**src/rtl/spart_rx.sv**
```systemverilog
// -----------------------------------------------------------------------------
// spart_rx -- serial receive engine of the SPART.
//
// Recovers 8N1 (by default) frames from rxd, LSB first. The line is oversampled
// with the baud_tick enable, and each bit is sampled once at its centre. A
// received byte is held in a one-entry buffer together with its status flags.
// A bus read strobe consumes the byte and clears the flags.
//
// Parameters
//   OVERSAMPLE  baud ticks per bit period (power of two, >= 8)
//   DATA_BITS   data bits per frame
//
// Ports
//   clk          system clock
//   rst_n        asynchronous active-low reset
//   baud_tick    single-cycle enable at OVERSAMPLE x baud rate
//   rxd          asynchronous serial line, idle high
//   rd_clr       single-cycle read strobe that consumes the buffered byte
//   rx_data      last received byte
//   rda          receive data available
//   framing_err  stop bit of the last frame was sampled low
//   overrun      a byte was overwritten before it was read
//   rx_busy      receiver is inside a frame (any state other than IDLE)
// -----------------------------------------------------------------------------
module spart_rx #(
   parameter int OVERSAMPLE = 16,
   parameter int DATA_BITS  = 8
) (
   input  logic                 clk,
   input  logic                 rst_n,
   input  logic                 baud_tick,
   input  logic                 rxd,
   input  logic                 rd_clr,
   output logic [DATA_BITS-1:0] rx_data,
   output logic                 rda,
   output logic                 framing_err,
   output logic                 overrun,
   output logic                 rx_busy
);

   localparam int CW = $clog2(OVERSAMPLE);
   localparam int IW = $clog2(DATA_BITS + 1);

   localparam logic [CW-1:0] HALF_M1 = CW'(OVERSAMPLE / 2 - 1);
   localparam logic [CW-1:0] FULL_M1 = CW'(OVERSAMPLE - 1);
   localparam logic [IW-1:0] LAST_IX = IW'(DATA_BITS - 1);

   typedef enum logic [1:0] {IDLE, START, DATA, STOP} state_t;

   state_t               state, state_nx;
   logic                 rxd_meta, rxd_sync, rxd_prev;
   logic [CW-1:0]        cnt, cnt_nx;
   logic [IW-1:0]        idx, idx_nx;
   logic [DATA_BITS-1:0] shreg, shreg_nx;
   logic                 done;

   // Two-flop synchroniser plus one extra stage for falling-edge detect. The
   // flops reset to the idle (high) level so leaving reset never looks like a
   // start edge.
   // NOTE: sequential state uses non-blocking assignments so every flop samples
   // the pre-edge value of its neighbours, which keeps the pipeline a pipeline.
   always_ff @(posedge clk or negedge rst_n) begin
      if (!rst_n) begin
         rxd_meta <= 1'b1;
         rxd_sync <= 1'b1;
         rxd_prev <= 1'b1;
      end else begin
         rxd_meta <= rxd;
         rxd_sync <= rxd_meta;
         rxd_prev <= rxd_sync;
      end
   end

   // Next-state and datapath. Nothing moves in START/DATA/STOP without a tick,
   // so the counter freezes through tick gaps and rxd is only sampled on ticks.
   always_comb begin
      // NOTE: every variable gets a default before the case statement, so no
      // path leaves one unassigned and no latch is inferred.
      state_nx = state;
      cnt_nx   = cnt;
      idx_nx   = idx;
      shreg_nx = shreg;
      done     = 1'b0;
      unique case (state)
         IDLE: begin
            // A line that is held low never produces a fall, so break and a
            // low line after a framing error cannot start a frame.
            if (rxd_prev && !rxd_sync) begin
               state_nx = START;
               cnt_nx   = '0;
            end
         end
         START: begin
            if (baud_tick) begin
               cnt_nx = cnt + CW'(1);
               if (cnt == HALF_M1) begin
                  if (!rxd_sync) begin
                     state_nx = DATA;
                     cnt_nx   = '0;
                     idx_nx   = '0;
                  end else begin
                     state_nx = IDLE;      // glitch: false start, no status change
                  end
               end
            end
         end
         DATA: begin
            if (baud_tick) begin
               // Counter wraps to zero on the centre tick, which restarts the
               // next bit period.
               cnt_nx = cnt + CW'(1);
               if (cnt == FULL_M1) begin
                  shreg_nx = {rxd_sync, shreg[DATA_BITS-1:1]};
                  idx_nx   = idx + IW'(1);
                  if (idx == LAST_IX) state_nx = STOP;
               end
            end
         end
         STOP: begin
            if (baud_tick) begin
               cnt_nx = cnt + CW'(1);
               if (cnt == FULL_M1) begin
                  done     = 1'b1;
                  state_nx = IDLE;
               end
            end
         end
         default: state_nx = IDLE;
      endcase
   end

   always_ff @(posedge clk or negedge rst_n) begin
      if (!rst_n) begin
         state <= IDLE;
         cnt   <= '0;
         idx   <= '0;
         shreg <= '0;
      end else begin
         state <= state_nx;
         cnt   <= cnt_nx;
         idx   <= idx_nx;
         shreg <= shreg_nx;
      end
   end

   // Receive buffer and status. A completing frame takes priority over a
   // simultaneous read: the new byte stays available and overrun is not set,
   // because the previous byte was consumed in that same cycle.
   always_ff @(posedge clk or negedge rst_n) begin
      if (!rst_n) begin
         rx_data     <= '0;
         rda         <= 1'b0;
         framing_err <= 1'b0;
         overrun     <= 1'b0;
      end else if (done) begin
         rx_data     <= shreg;
         rda         <= 1'b1;
         framing_err <= !rxd_sync;
         overrun     <= rda && !rd_clr;
      end else if (rd_clr) begin
         rda         <= 1'b0;
         framing_err <= 1'b0;
         overrun     <= 1'b0;
      end
   end

   assign rx_busy = (state != IDLE);

endmodule

```
**config.mk**
```make
export PLATFORM = asap7
export DESIGN_NAME = spart_rx
export DESIGN_NICKNAME = d
export VERILOG_FILES = /design/src/rtl/spart_rx.sv
export SDC_FILE = /design/constraint.sdc
export NUM_CORES = 1
export LEC_CHECK = 0
export ABC_AREA = 1
export BUFFER_PORTS_ARGS = -buffer_cell BUFx4_ASAP7_75t_R
export CAP_MARGIN = 5
export CORE_ASPECT_RATIO = 0.5
export CORE_UTILIZATION = 53
export CORNER = TC
export DETAILED_ROUTE_END_ITERATION = 6
export PLACE_DENSITY_LB_ADDON = 0.05
export SYNTH_ARGS = -nofsm -noshare
export SYNTH_HDL_FRONTEND = slang
export SYNTH_SLANG_ARGS = --single-unit
```
**constraint.sdc**
```tcl
# times in ps, capacitances in fF
create_clock -name clk -period 280 [get_ports clk]
set_clock_uncertainty 20 [all_clocks]
set_input_delay 14 -clock clk [delete_from_list [all_inputs] [get_ports clk]]
set_output_delay 14 -clock clk [all_outputs]
set_load 0.5 [all_outputs]
```
### Word-level counts from Yosys, hierarchy flattened

Index checks and enable logic that the tools add are counted.

* bits in registers: 32
* word-level logic and storage cells: 71
* input port bits: 5

* equal/unequal tests: 16
* add/subtract/negate cells: 2
* multiplexer cells: 29
* reduce and logical (&&, ||, !) cells: 13

Operators by type and width (number)
* $mux 4: 10
* $mux 2: 9
* $ne 2x2->1 const B: 9
* $pmux 4 s3: 1
* $add 4x1->4 const B: 2
* $eq 4x3->1 const B: 2
* $pmux 2 s4: 1
* $pmux 4 s2: 1
* $reduce_and 8->1: 1
* $mux 1: 7
* $reduce_and 3->1: 2
* $reduce_and 6->1: 1
* $reduce_bool 2->1: 3
* $eq 2x2->1 const B: 2
* $eq 4x4->1 const B: 1
* $eq 2x1->1 const B: 1
* $logic_and 1x1->1: 2
* $logic_not 1->1: 2
* $logic_not 2->1: 1
* $ne 2x1->1 const B: 1
* $reduce_or 2->1: 1

### Longest topological paths before layout

Gate-level depths: netlist (run 1).

* depth in word-level cells: 5
* depth in mapped cells: 8
* gate-level depth less buffers: 8

### Least setup slack after synthesis (run 1)

Ideal clock, no wire load.

* path type: register to register
* start point: reg state[0]
* end point: reg idx[2]
* data arrival time: 226.6 ps
* library setup time: 28.6 ps
* required time: 231.4 ps
* setup slack: 4.8 ps
* cell stages (with the launch flop): 8
* path buffers: 0
* period minus slack after synthesis: 275.2 ps
* cells stage by stage: DFFASRHQNx1 > INVx3 > NOR2x2 > INVx4 > AOI21x1 > NOR2x2 > AND2x4 > OAI21x1

* cells in the longest elaborated chain, start to end: 3
* elaborated cells between the ends (all ways): 10
* those cells by class: 7 x eq/ne; 1 x mux; 2 x reduce/logical

RTL lines
* from (decl): line 50 `state_t state, state_nx;`
* from (signal assigned): line 139 `state <= state_nx;`
* $eq 2x1->1 / $eq 2x2->1 (equally long branches): line 84 `unique case (state)`
* $ne 2x2->1 (no line) / $reduce_bool 2->1 (equally long branches)
* $reduce_and 6->1 (no line)
* to (signal assigned): line 141 `idx <= idx_nx;`
* to (decl): line 53 `logic [IW-1:0] idx, idx_nx;`

Parallel ways exist; a longest one is shown, timed or not.
A chain may end at the register's enable or synchronous reset.

### Worst setup path after layout (run 1)

* start point: reg state[1]
* end point: reg idx[2]

Same word-level chain as after synthesis.

==> results of run 1 <==
cell type report:
| class | instances | area (um2) | area share [%] |
|---|---|---|---|
| repair buffers | 36 | 3.35 | 10.5 |
| tie cells | 32 | 1.40 | 4.40 |
| clock buffers | 7 | 0.773 | 2.43 |
| flip-flops and latches | 32 | 12.1 | 38.1 |
| inverters | 28 | 1.31 | 4.13 |
| multi-input cells | 117 | 11.7 | 36.9 |
| clock inverters | 1 | 0.102 | 0.321 |
| well taps | 34 | 0.991 | 3.12 |
flip-flops by register name, indices dropped and copies added (netlist names):
signal       cells
cnt              4
rxd_sync         1
overrun          1
rda              1
rxd_meta         1
state            2
shreg            8
rx_data          8
framing_err      1
rxd_prev         1
idx              4
layout by cell type, fill, tap and decap left out, drive strengths merged:
cell type	netlist	routed
NOR2	9	9
AND3	4	4
OAI21	9	9
AO21	23	23
AOI21	9	9
OR3	16	16
NAND3	8	8
TIEHI	1	32
OA21	2	2
OR2	1	1
BUF	6	43
DFFASRHQN	32	32
NOR3	1	1
AND2	5	5
INV	28	29
NAND2	30	30
stage by stage:
step	area, um2	power (W)	hold WS [ps]	std cells
5_1_grt	31.8	0.000552	2.25	287
3_3_place_gp	30.0	0.000426	6.57	268
3_5_place_dp	30.0	0.000429	6.56	268
6_report	31.8	0.000533	4.75	287
4_1_cts	31.7	0.000530	3.33	286
2_1_floorplan	27.0	0.000381	-32.7	215
cells by family after synthesis:
kind of cell | share of synthesized area [%]
other | 0.170
AOI/OAI and AO/OA | 16.8
buffers and inverters | 7.15
and+or+nand+nor | 28.7
DFF | 47.2
worst max-delay path by stage:
stage	start	endpoint	slack [ps]	depth (start not counted)
after global routing	state[0]	state[1]	4	8
after CTS	cnt[1]	rx_data[0]	5	6
final	state[1]	idx[2]	13	7
after detailed placement	cnt[1]	shreg[0]	8	6
after floorplan	state[0]	idx[2]	5	7
after global placement	cnt[1]	rx_data[0]	13	6
worst max-delay path: stages, from the launching register on:
cell and delay [ps]:
DFFASRHQNx1 71, BUFx3 33, NOR2x2 18, INVx4 9
AOI21x1 16, NOR2x2 31, AND2x4 33, OAI21x1 13
timing repair:
item | in CTS | in global routing
endpoints found under the hold margin | 37 | 0
endpoints found under the setup margin | 0 | 17
setup buffers | 0 | 1
hold buffers | 10 | 0
resized for setup | 0 | 1
report_power, final:
group	switching [W]	internal [W]	leakage [nW]
logic	0.000152	0.0000987	17.8
clock network	0.0000507	0.0000502	1.08
registers	0.0000298	0.000151	5.90
total	0.000233	0.000300	24.8
metal layers:
layer | vias to the layer above | GRT usage (%) | wire length, um
M1 | 692 | - | -
M2 | 933 | 17.1 | 169
M3 | 102 | 12.1 | 195
M4 | 13 | 2.74 | 46
M5 | 0 | 1.50 | 6
M6 | 0 | 0 | 0
M7 | - | 0 | 0
==> results.py, run 1 <==
metrics = {
    "run_status": {
        "status": "complete, no violations",
    },
    "yosys": {
        "synth_largest_area_cell": "DFFASRHQNx1",
        "yosys-top-cells-count": "DFFASRHQNx1 (32), NAND2x1 (30), INVx1 (25)",
        "ys_ff_latch": 32,
        "ys_dominant_reg_cell": "DFFASRHQNx1",
        "yosysUniqueCellTypes": 23,
        "synth_seq_area_share_pct": 47.2,
        "syn_area_um2": 25.7,
        "synth_area_per_cell_um2": 0.140,
        "yosys_warnings": 1,
        "yosysMostFrequentCell": "DFFASRHQNx1",
        "synth_top_cell_area_share_pct": 47.2,
        "synthCells": 184,
        "async_reset_ff_share_pct": 100,
        "synth_area_leaders": "DFFASRHQNx1 (47%), NAND2x1 (10%), AO21x1 (7.8%), OR3x1 (5.4%), NAND3x1 (5.0%)",
    },
    "timing": {
        "period_share_pct": 95.3,
        "slew_violations": 0,
        "fmax_mhz": 3750,
        "grt_setup_unrepaired": "false",
        "setup_tns_ps": 0,
        "period_needed_ps": 267,
        "finalSetupViolations": 0,
        "layout_setup_ws_ps": 13.2,
        "finalHoldViolations": 0,
        "relSlewSlack_pct": 54.3,
        "worst_pin_slew_ps": 146,
    },
    "global_routing": {
        "grt_pass1_vias": 1634,
        "grt-ovfl-total": 0,
        "grt_pass1_wl_um": 721,
        "grt_usage_pct": 6.76,
        "grt_max_degree": 33,
    },
    "placed_design": {
        "numPortBuffers": 16,
        "gp_congestion": 0.509,
        "hpwlAfterDp_um": 300,
        "pre_cts_ws_ps": 8.43,
    },
    "floorplanning": {
        "die_y_um": 6.92,
        "dieArea_um2": 82.0,
        "initial_utilization_pct": 57.3,
        "die_w_um": 11.8,
        "rows": 17,
        "pin_count": 17,
        "placeableCoreArea_um2": 44.9,
    },
    "power_and_ir_drop": {
        "powerDensity_nw_per_um2": 16800,
        "leakage_nw": 24.8,
        "irDropWorstVdd_mv": 5.85,
    },
    "cells_and_area": {
        "nNetsFinal": 257,
        "fillerInstances": 247,
        "drive_above_1_share_pct": 23.3,
        "diodes": 0,
        "areaGrowthSynthToFinish_pct": 23.8,
        "utilization_pct": 70.9,
    },
    "hold_path": {
        "holdPathEnd": "overrun",
        "hold_path_startpoint": "rd_clr",
        "min_path_type": "in2reg",
        "hold_depth": 5,
    },
    "clock_network": {
        "cts_tree": "done",
        "clk_latency_ps": 52,
        "ctsHtreeMaxLevel": 2,
        "clock_tree.root_cell": "BUFx2",
        "clk_pin_slew_worst_paths_ps": 34,
        "clock_sinks": 32,
        "clk_path_buf_depth": 2,
        "cts_buffers": 5,
    },
    "critical_path": {
        "rr_endpoint": "idx[2]",
        "reg2reg_slack_ps": 13,
        "ff2ff_path_depth": 7,
        "crit_path_end_kind": "register",
        "crit_fanout": 8,
        "timing.rr.start": "state[1]",
        "crit_type": "reg2reg",
        "arrival_ps": 280,
        "cp-start-kind": "register",
        "crit_required_ps": 294,
    },
    "routing": {
        "drt_wl_total_um": 418,
        "ant_nets": 0,
        "drtIter0Drc": 78,
        "via_count": 1740,
        "wire_per_inst_um": 1.46,
        "via_per_inst": 6.06,
        "drc_errors": 0,
        "dr.pass1.iters": 4,
    },
    "job": {
        "drv_cap": 0,
    },
}
Note: power is estimated with default switching activity, not from simulation.
==> run 2, diff against run 1 <==
--- a/config.mk
+++ b/config.mk
@@ -6,7 +6,7 @@
 export NUM_CORES = 1
 export LEC_CHECK = 0
 export ABC_AREA = 1
-export BUFFER_PORTS_ARGS = -buffer_cell BUFx4_ASAP7_75t_R
+export BUFFER_PORTS_ARGS = -buffer_cell BUFx2_ASAP7_75t_R
 export CAP_MARGIN = 5
 export CORE_ASPECT_RATIO = 0.5
 export CORE_UTILIZATION = 53
==> results.py, run 2 (same netlist as run 1, synthesis figures left out) <==
metrics = {
    "critical_path": {
        "cp-start-kind": "register",
        "crit_type": "reg2reg",
        "arrival_ps": 280,
        "crit_required_ps": 291,
        "crit_fanout": 8,
        "crit_path_end_kind": "register",
    },
    "cells_and_area": {
        "mostFrequentLayoutCell": "BUFx2",
        "utilization_pct": 70.1,
        "final_cell_mix": "BUFx2 (37), DFFASRHQNx1 (32), TIEHIx1 (32)",
        "areaGrowthSynthToFinish_pct": 22.4,
        "diodes": 0,
        "fillerInstances": 246,
        "reg_top3": "rx_data (8), shreg (8)",
        "drive_above_1_share_pct": 24.5,
        "nNetsFinal": 261,
    },
    "clock_network": {
        "cts_buffers": 5,
        "clk_path_buf_depth": 2,
        "clk_latency_ps": 51,
        "clock_sinks": 32,
        "ctsHtreeMaxLevel": 2,
        "clock_tree.root_cell": "BUFx2",
        "cts_tree": "done",
        "clk_pin_slew_worst_paths_ps": 31,
        "postCtsSetupRepairBufs": 0,
    },
    "routing": {
        "drc_errors": 0,
        "dr_wl_m4_um": 41,
        "wire_per_inst_um": 1.44,
        "dr_wl_m3_um": 190,
        "dr.pass1.iters": 2,
        "m2_length_um": 179,
        "drt_wl_total_um": 419,
        "ant_nets": 0,
        "via_count": 1761,
        "drtIter0Drc": 60,
        "via_per_inst": 6.05,
        "highest_layer": "M5",
    },
    "run_status": {
        "status": "complete, no violations",
    },
    "timing": {
        "setup_tns_ps": 0,
        "relSlewSlack_pct": 58.8,
        "fmax_mhz": 3710,
        "worst_pin_slew_ps": 132,
        "period_share_pct": 96.2,
        "grt_setup_unrepaired": "false",
        "slew_violations": 0,
        "finalHoldViolations": 0,
        "period_needed_ps": 269,
        "finalSetupViolations": 0,
    },
    "floorplanning": {
        "pin_count": 17,
        "initial_utilization_pct": 57.3,
        "die_y_um": 6.92,
        "dieArea_um2": 82.0,
        "die_w_um": 11.8,
        "rows": 17,
        "placeableCoreArea_um2": 44.9,
    },
    "power_and_ir_drop": {
        "powerDensity_nw_per_um2": 16200,
        "irDropWorstVdd_mv": 5.56,
        "leakage_nw": 23.4,
    },
    "global_routing": {
        "grt_pass1_wl_um": 709,
        "grt_usage_pct": 6.66,
        "grt-ovfl-total": 0,
        "grt_pass1_vias": 1578,
        "grt_max_degree": 30,
    },
    "job": {
        "drv_cap": 0,
    },
    "placed_design": {
        "numPortBuffers": 16,
        "hpwlAfterDp_um": 300,
        "gp_congestion": 0.496,
    },
    "hold_path": {
        "min_path_type": "in2reg",
    },
}
[run 2: cell types whose count changed in the layout (fill, tap and decap cells not counted)]
cell | previous run | this run
INVx3 | 1 | 2
BUFx2 | 15 | 37
INVx5 | 1 | 0
BUFx4 | 16 | 0
BUFx10 | 2 | 1
BUFx3 | 8 | 7
[run 2: cell type report]
class / instances / area [um2] / share of cell area (%)
clock buffers: 7 / 0.642 / 2.04
tie cells: 32 / 1.40 / 4.45
multi-input cells: 117 / 11.7 / 37.3
inverters: 28 / 1.31 / 4.17
repair buffers: 40 / 3.16 / 10.1
flip-flops and latches: 32 / 12.1 / 38.6
clock inverters: 1 / 0.0729 / 0.232
well taps: 34 / 0.991 / 3.15
[run 2: power by group]
| part | total (W) | leakage, nW | internal (W) | switching [W] |
|---|---|---|---|---|
| sequential | 0.000182 | 5.90 | 0.000151 | 0.0000307 |
| clock | 0.0000848 | 0.793 | 0.0000380 | 0.0000468 |
| combinational | 0.000244 | 16.7 | 0.0000934 | 0.000150 |
[run 2: final timing paths]
path	start	to	slack (ps)	cells after the start
hold reg to reg	rxd_meta	rxd_sync	27	1
max in group asynchronous	rst_n	idx[2]	164	6
setup / recovery	state[0]	idx[1]	11	7
min in group asynchronous	rst_n	rxd_meta	13	6
hold / removal	baud_tick	cnt[0]	4	4
setup reg to reg	state[0]	idx[1]	11	7
[run 2: routing by layer]
layer  vias to the layer above  track usage [%]
M1                         700                -
M2                         956             16.9
M3                          90             11.7
M7                           -                0
M5                           0             1.55
M6                           0                0
M4                          15             2.79
[run 2: what timing repair did]
| action | CTS | global route |
|---|---|---|
| hold endpoints to repair | 37 | 0 |
| hold buffers | 15 | 0 |
| endpoints found under the setup margin | 0 | 15 |
| gates resized for setup | 0 | 1 |
[run 2: worst max-delay path, cell delays in order, from the launching register on]
cell	delay, ps
DFFASRHQNx1	81
INVx3	23
NOR2x2	19
INVx4	9
AOI21x1	16
NOR2x2	31
AND2x4	33
OAI21x1	13
[run 2: through the flow]
stage	hold WS, ps	worst slack, ps	instances	area, um2	power (W)
after floorplan	-32.7	4.79	215	27.0	0.000381
after global placement	-0.490	10.5	268	29.6	0.000422
after detailed placement	-0.402	8.10	268	29.6	0.000427
after CTS	1.73	5.28	291	31.4	0.000513
after global routing	4.63	5.54	291	31.4	0.000529
final	4.03	10.8	291	31.4	0.000511
==> run 3, diff against run 2 <==
--- a/config.mk
+++ b/config.mk
@@ -13,6 +13,7 @@
 export CORNER = TC
 export DETAILED_ROUTE_END_ITERATION = 6
 export PLACE_DENSITY_LB_ADDON = 0.05
+export SETUP_SLACK_MARGIN = 30.0
 export SYNTH_ARGS = -nofsm -noshare
 export SYNTH_HDL_FRONTEND = slang
 export SYNTH_SLANG_ARGS = --single-unit
==> results.py, run 3 (same netlist as run 1, synthesis figures left out) <==
metrics = {
    "run_status": {
        "status": "complete, no violations",
    },
    "routing": {
        "dr_wl_m3_um": 241,
        "drtIter0Drc": 39,
        "dr.pass1.iters": 3,
        "drc_errors": 0,
        "m2_length_um": 199,
        "drt_wl_total_um": 508,
        "via_per_inst": 6.29,
        "dr_wl_m4_um": 61,
        "wire_per_inst_um": 1.65,
        "via_count": 1937,
        "ant_nets": 0,
    },
    "cells_and_area": {
        "drive_above_1_share_pct": 31.0,
        "fillerInstances": 242,
        "areaGrowthSynthToFinish_pct": 30.2,
        "mostFrequentLayoutCell": "BUFx2",
        "diodes": 0,
        "nNetsFinal": 278,
        "fin_cells": 308,
        "final_cell_mix": "BUFx2 (33), DFFASRHQNx1 (32), TIEHIx1 (32)",
        "reg_top3": "rx_data (8), shreg (8)",
    },
    "clock_network": {
        "clk_path_buf_depth": 2,
        "clk_pin_slew_worst_paths_ps": 34,
        "cts_tree": "done",
        "clk_latency_ps": 52,
        "clock_sinks": 32,
        "clock_tree.root_cell": "BUFx2",
        "cts_buffers": 5,
        "ctsHtreeMaxLevel": 2,
    },
    "critical_path": {
        "reg2reg_slack_ps": 19,
        "cp-start-kind": "register",
        "crit_type": "reg2reg",
        "rr_endpoint": "cnt[2]",
        "max_stage_delay_ps": 82,
        "crit_path_end_kind": "register",
        "crit_slowest_cell": "DFFASRHQNx1",
        "ff2ff_path_depth": 7,
        "crit_family": "flip-flops",
        "crit_required_ps": 296,
        "timing.rr.start": "state[0]",
        "crit_fanout": 5,
        "crit_chain": "BUFx3 > AOI21x1 > AOI21x1 > BUFx3 > INVx1 > AO21x1 > AND2x2",
        "arrival_ps": 277,
        "cp_num_buf_inv": 3,
    },
    "floorplanning": {
        "pin_count": 17,
        "die_y_um": 6.92,
        "dieArea_um2": 82.0,
        "rows": 17,
        "die_w_um": 11.8,
        "placeableCoreArea_um2": 44.9,
        "initial_utilization_pct": 57.3,
    },
    "global_routing": {
        "grt_max_degree": 20,
        "grt_usage_pct": 7.93,
        "grt_pass1_vias": 1722,
        "grt_pass1_wl_um": 825,
        "grt-ovfl-total": 0,
    },
    "power_and_ir_drop": {
        "irDropWorstVdd_mv": 5.64,
        "leakage_nw": 26.6,
        "powerDensity_nw_per_um2": 17400,
    },
    "timing": {
        "grt_setup_unrepaired": "true",
        "finalHoldViolations": 0,
        "period_share_pct": 93.2,
        "setup_tns_ps": 0,
        "relSlewSlack_pct": 78.2,
        "slew_violations": 0,
        "period_needed_ps": 261,
        "fmax_mhz": 3830,
        "finalSetupViolations": 0,
        "worst_pin_slew_ps": 69.8,
    },
    "placed_design": {
        "dp_cells": 272,
        "gp_congestion": 0.517,
        "numPortBuffers": 16,
        "hpwlAfterDp_um": 319,
    },
    "hold_path": {
        "min_path_type": "in2async",
    },
    "job": {
        "drv_cap": 0,
    },
}
-- run 3: metrics by stage --
stage	hold WS (ps)	util (%)	power, W	instance area (um2)	setup slack (ps)
6_report	3.69	74.6	0.000581	33.4	19.0
3_5_place_dp	-0.485	67.0	0.000438	30.0	10.2
2_1_floorplan	-32.7	-	0.000382	27.2	5.30
4_1_cts	3.31	73.4	0.000555	32.9	24.7
5_1_grt	4.26	74.6	0.000600	33.4	14.8
3_3_place_gp	-0.467	67.0	0.000435	30.0	9.79
-- run 3: routing by layer --
metal | track usage [%] | vias up | part of all wire (%)
M7 | 0 | - | 0
M6 | 0 | 0 | 0
M5 | 1.39 | 0 | 0.98
M4 | 2.84 | 10 | 12
M3 | 14.7 | 126 | 47
M2 | 20.0 | 1066 | 39
M1 | - | 735 | -
-- run 3: worst reg2reg max path: stages (launching register included) --
cell	delay, ps
DFFASRHQNx1	82
BUFx3	33
AOI21x1	15
AOI21x1	18
BUFx3	28
INVx1	13
AO21x1	17
AND2x2	19
-- run 3: cell type report --
cell class	instances	area [um2]	share of cell area, %
clock buffers	6	0.569	1.70
flip-flops and latches	32	12.1	36.3
inverters	28	1.34	4.01
clock inverters	2	0.160	0.480
multi-input cells	118	12.1	36.1
repair buffers	56	4.78	14.3
tie cells	32	1.40	4.18
well taps	34	0.991	2.96
-- run 3: how the worst max path moves through the flow --
stage                     endpoint  cells past startpoint     start
after floorplan             idx[2]                      7  state[0]
after global placement    state[1]                      8  state[0]
after detailed placement    idx[3]                      5  state[1]
after CTS                   cnt[2]                      7  state[0]
after global routing        cnt[2]                      7  state[1]
final                       cnt[2]                      7  state[0]
-- run 3: power by group --
part / switching [W] / leakage [nW] / internal (W) / total (W)
Sequential: 0.0000271 / 5.90 / 0.000151 / 0.000178
Clock: 0.0000506 / 0.827 / 0.0000362 / 0.0000869
Combinational: 0.000176 / 19.8 / 0.000140 / 0.000316
-- run 3: what timing repair did --
item | 4_1_cts | 5_1_grt
pin swaps | 2 | 8
cloned | 1 | 0
endpoints found under the hold margin | 53 | 0
endpoints found under the setup margin | 30 | 29
setup buffers | 11 | 4
hold buffers | 12 | 0
gates resized for setup | 4 | 5
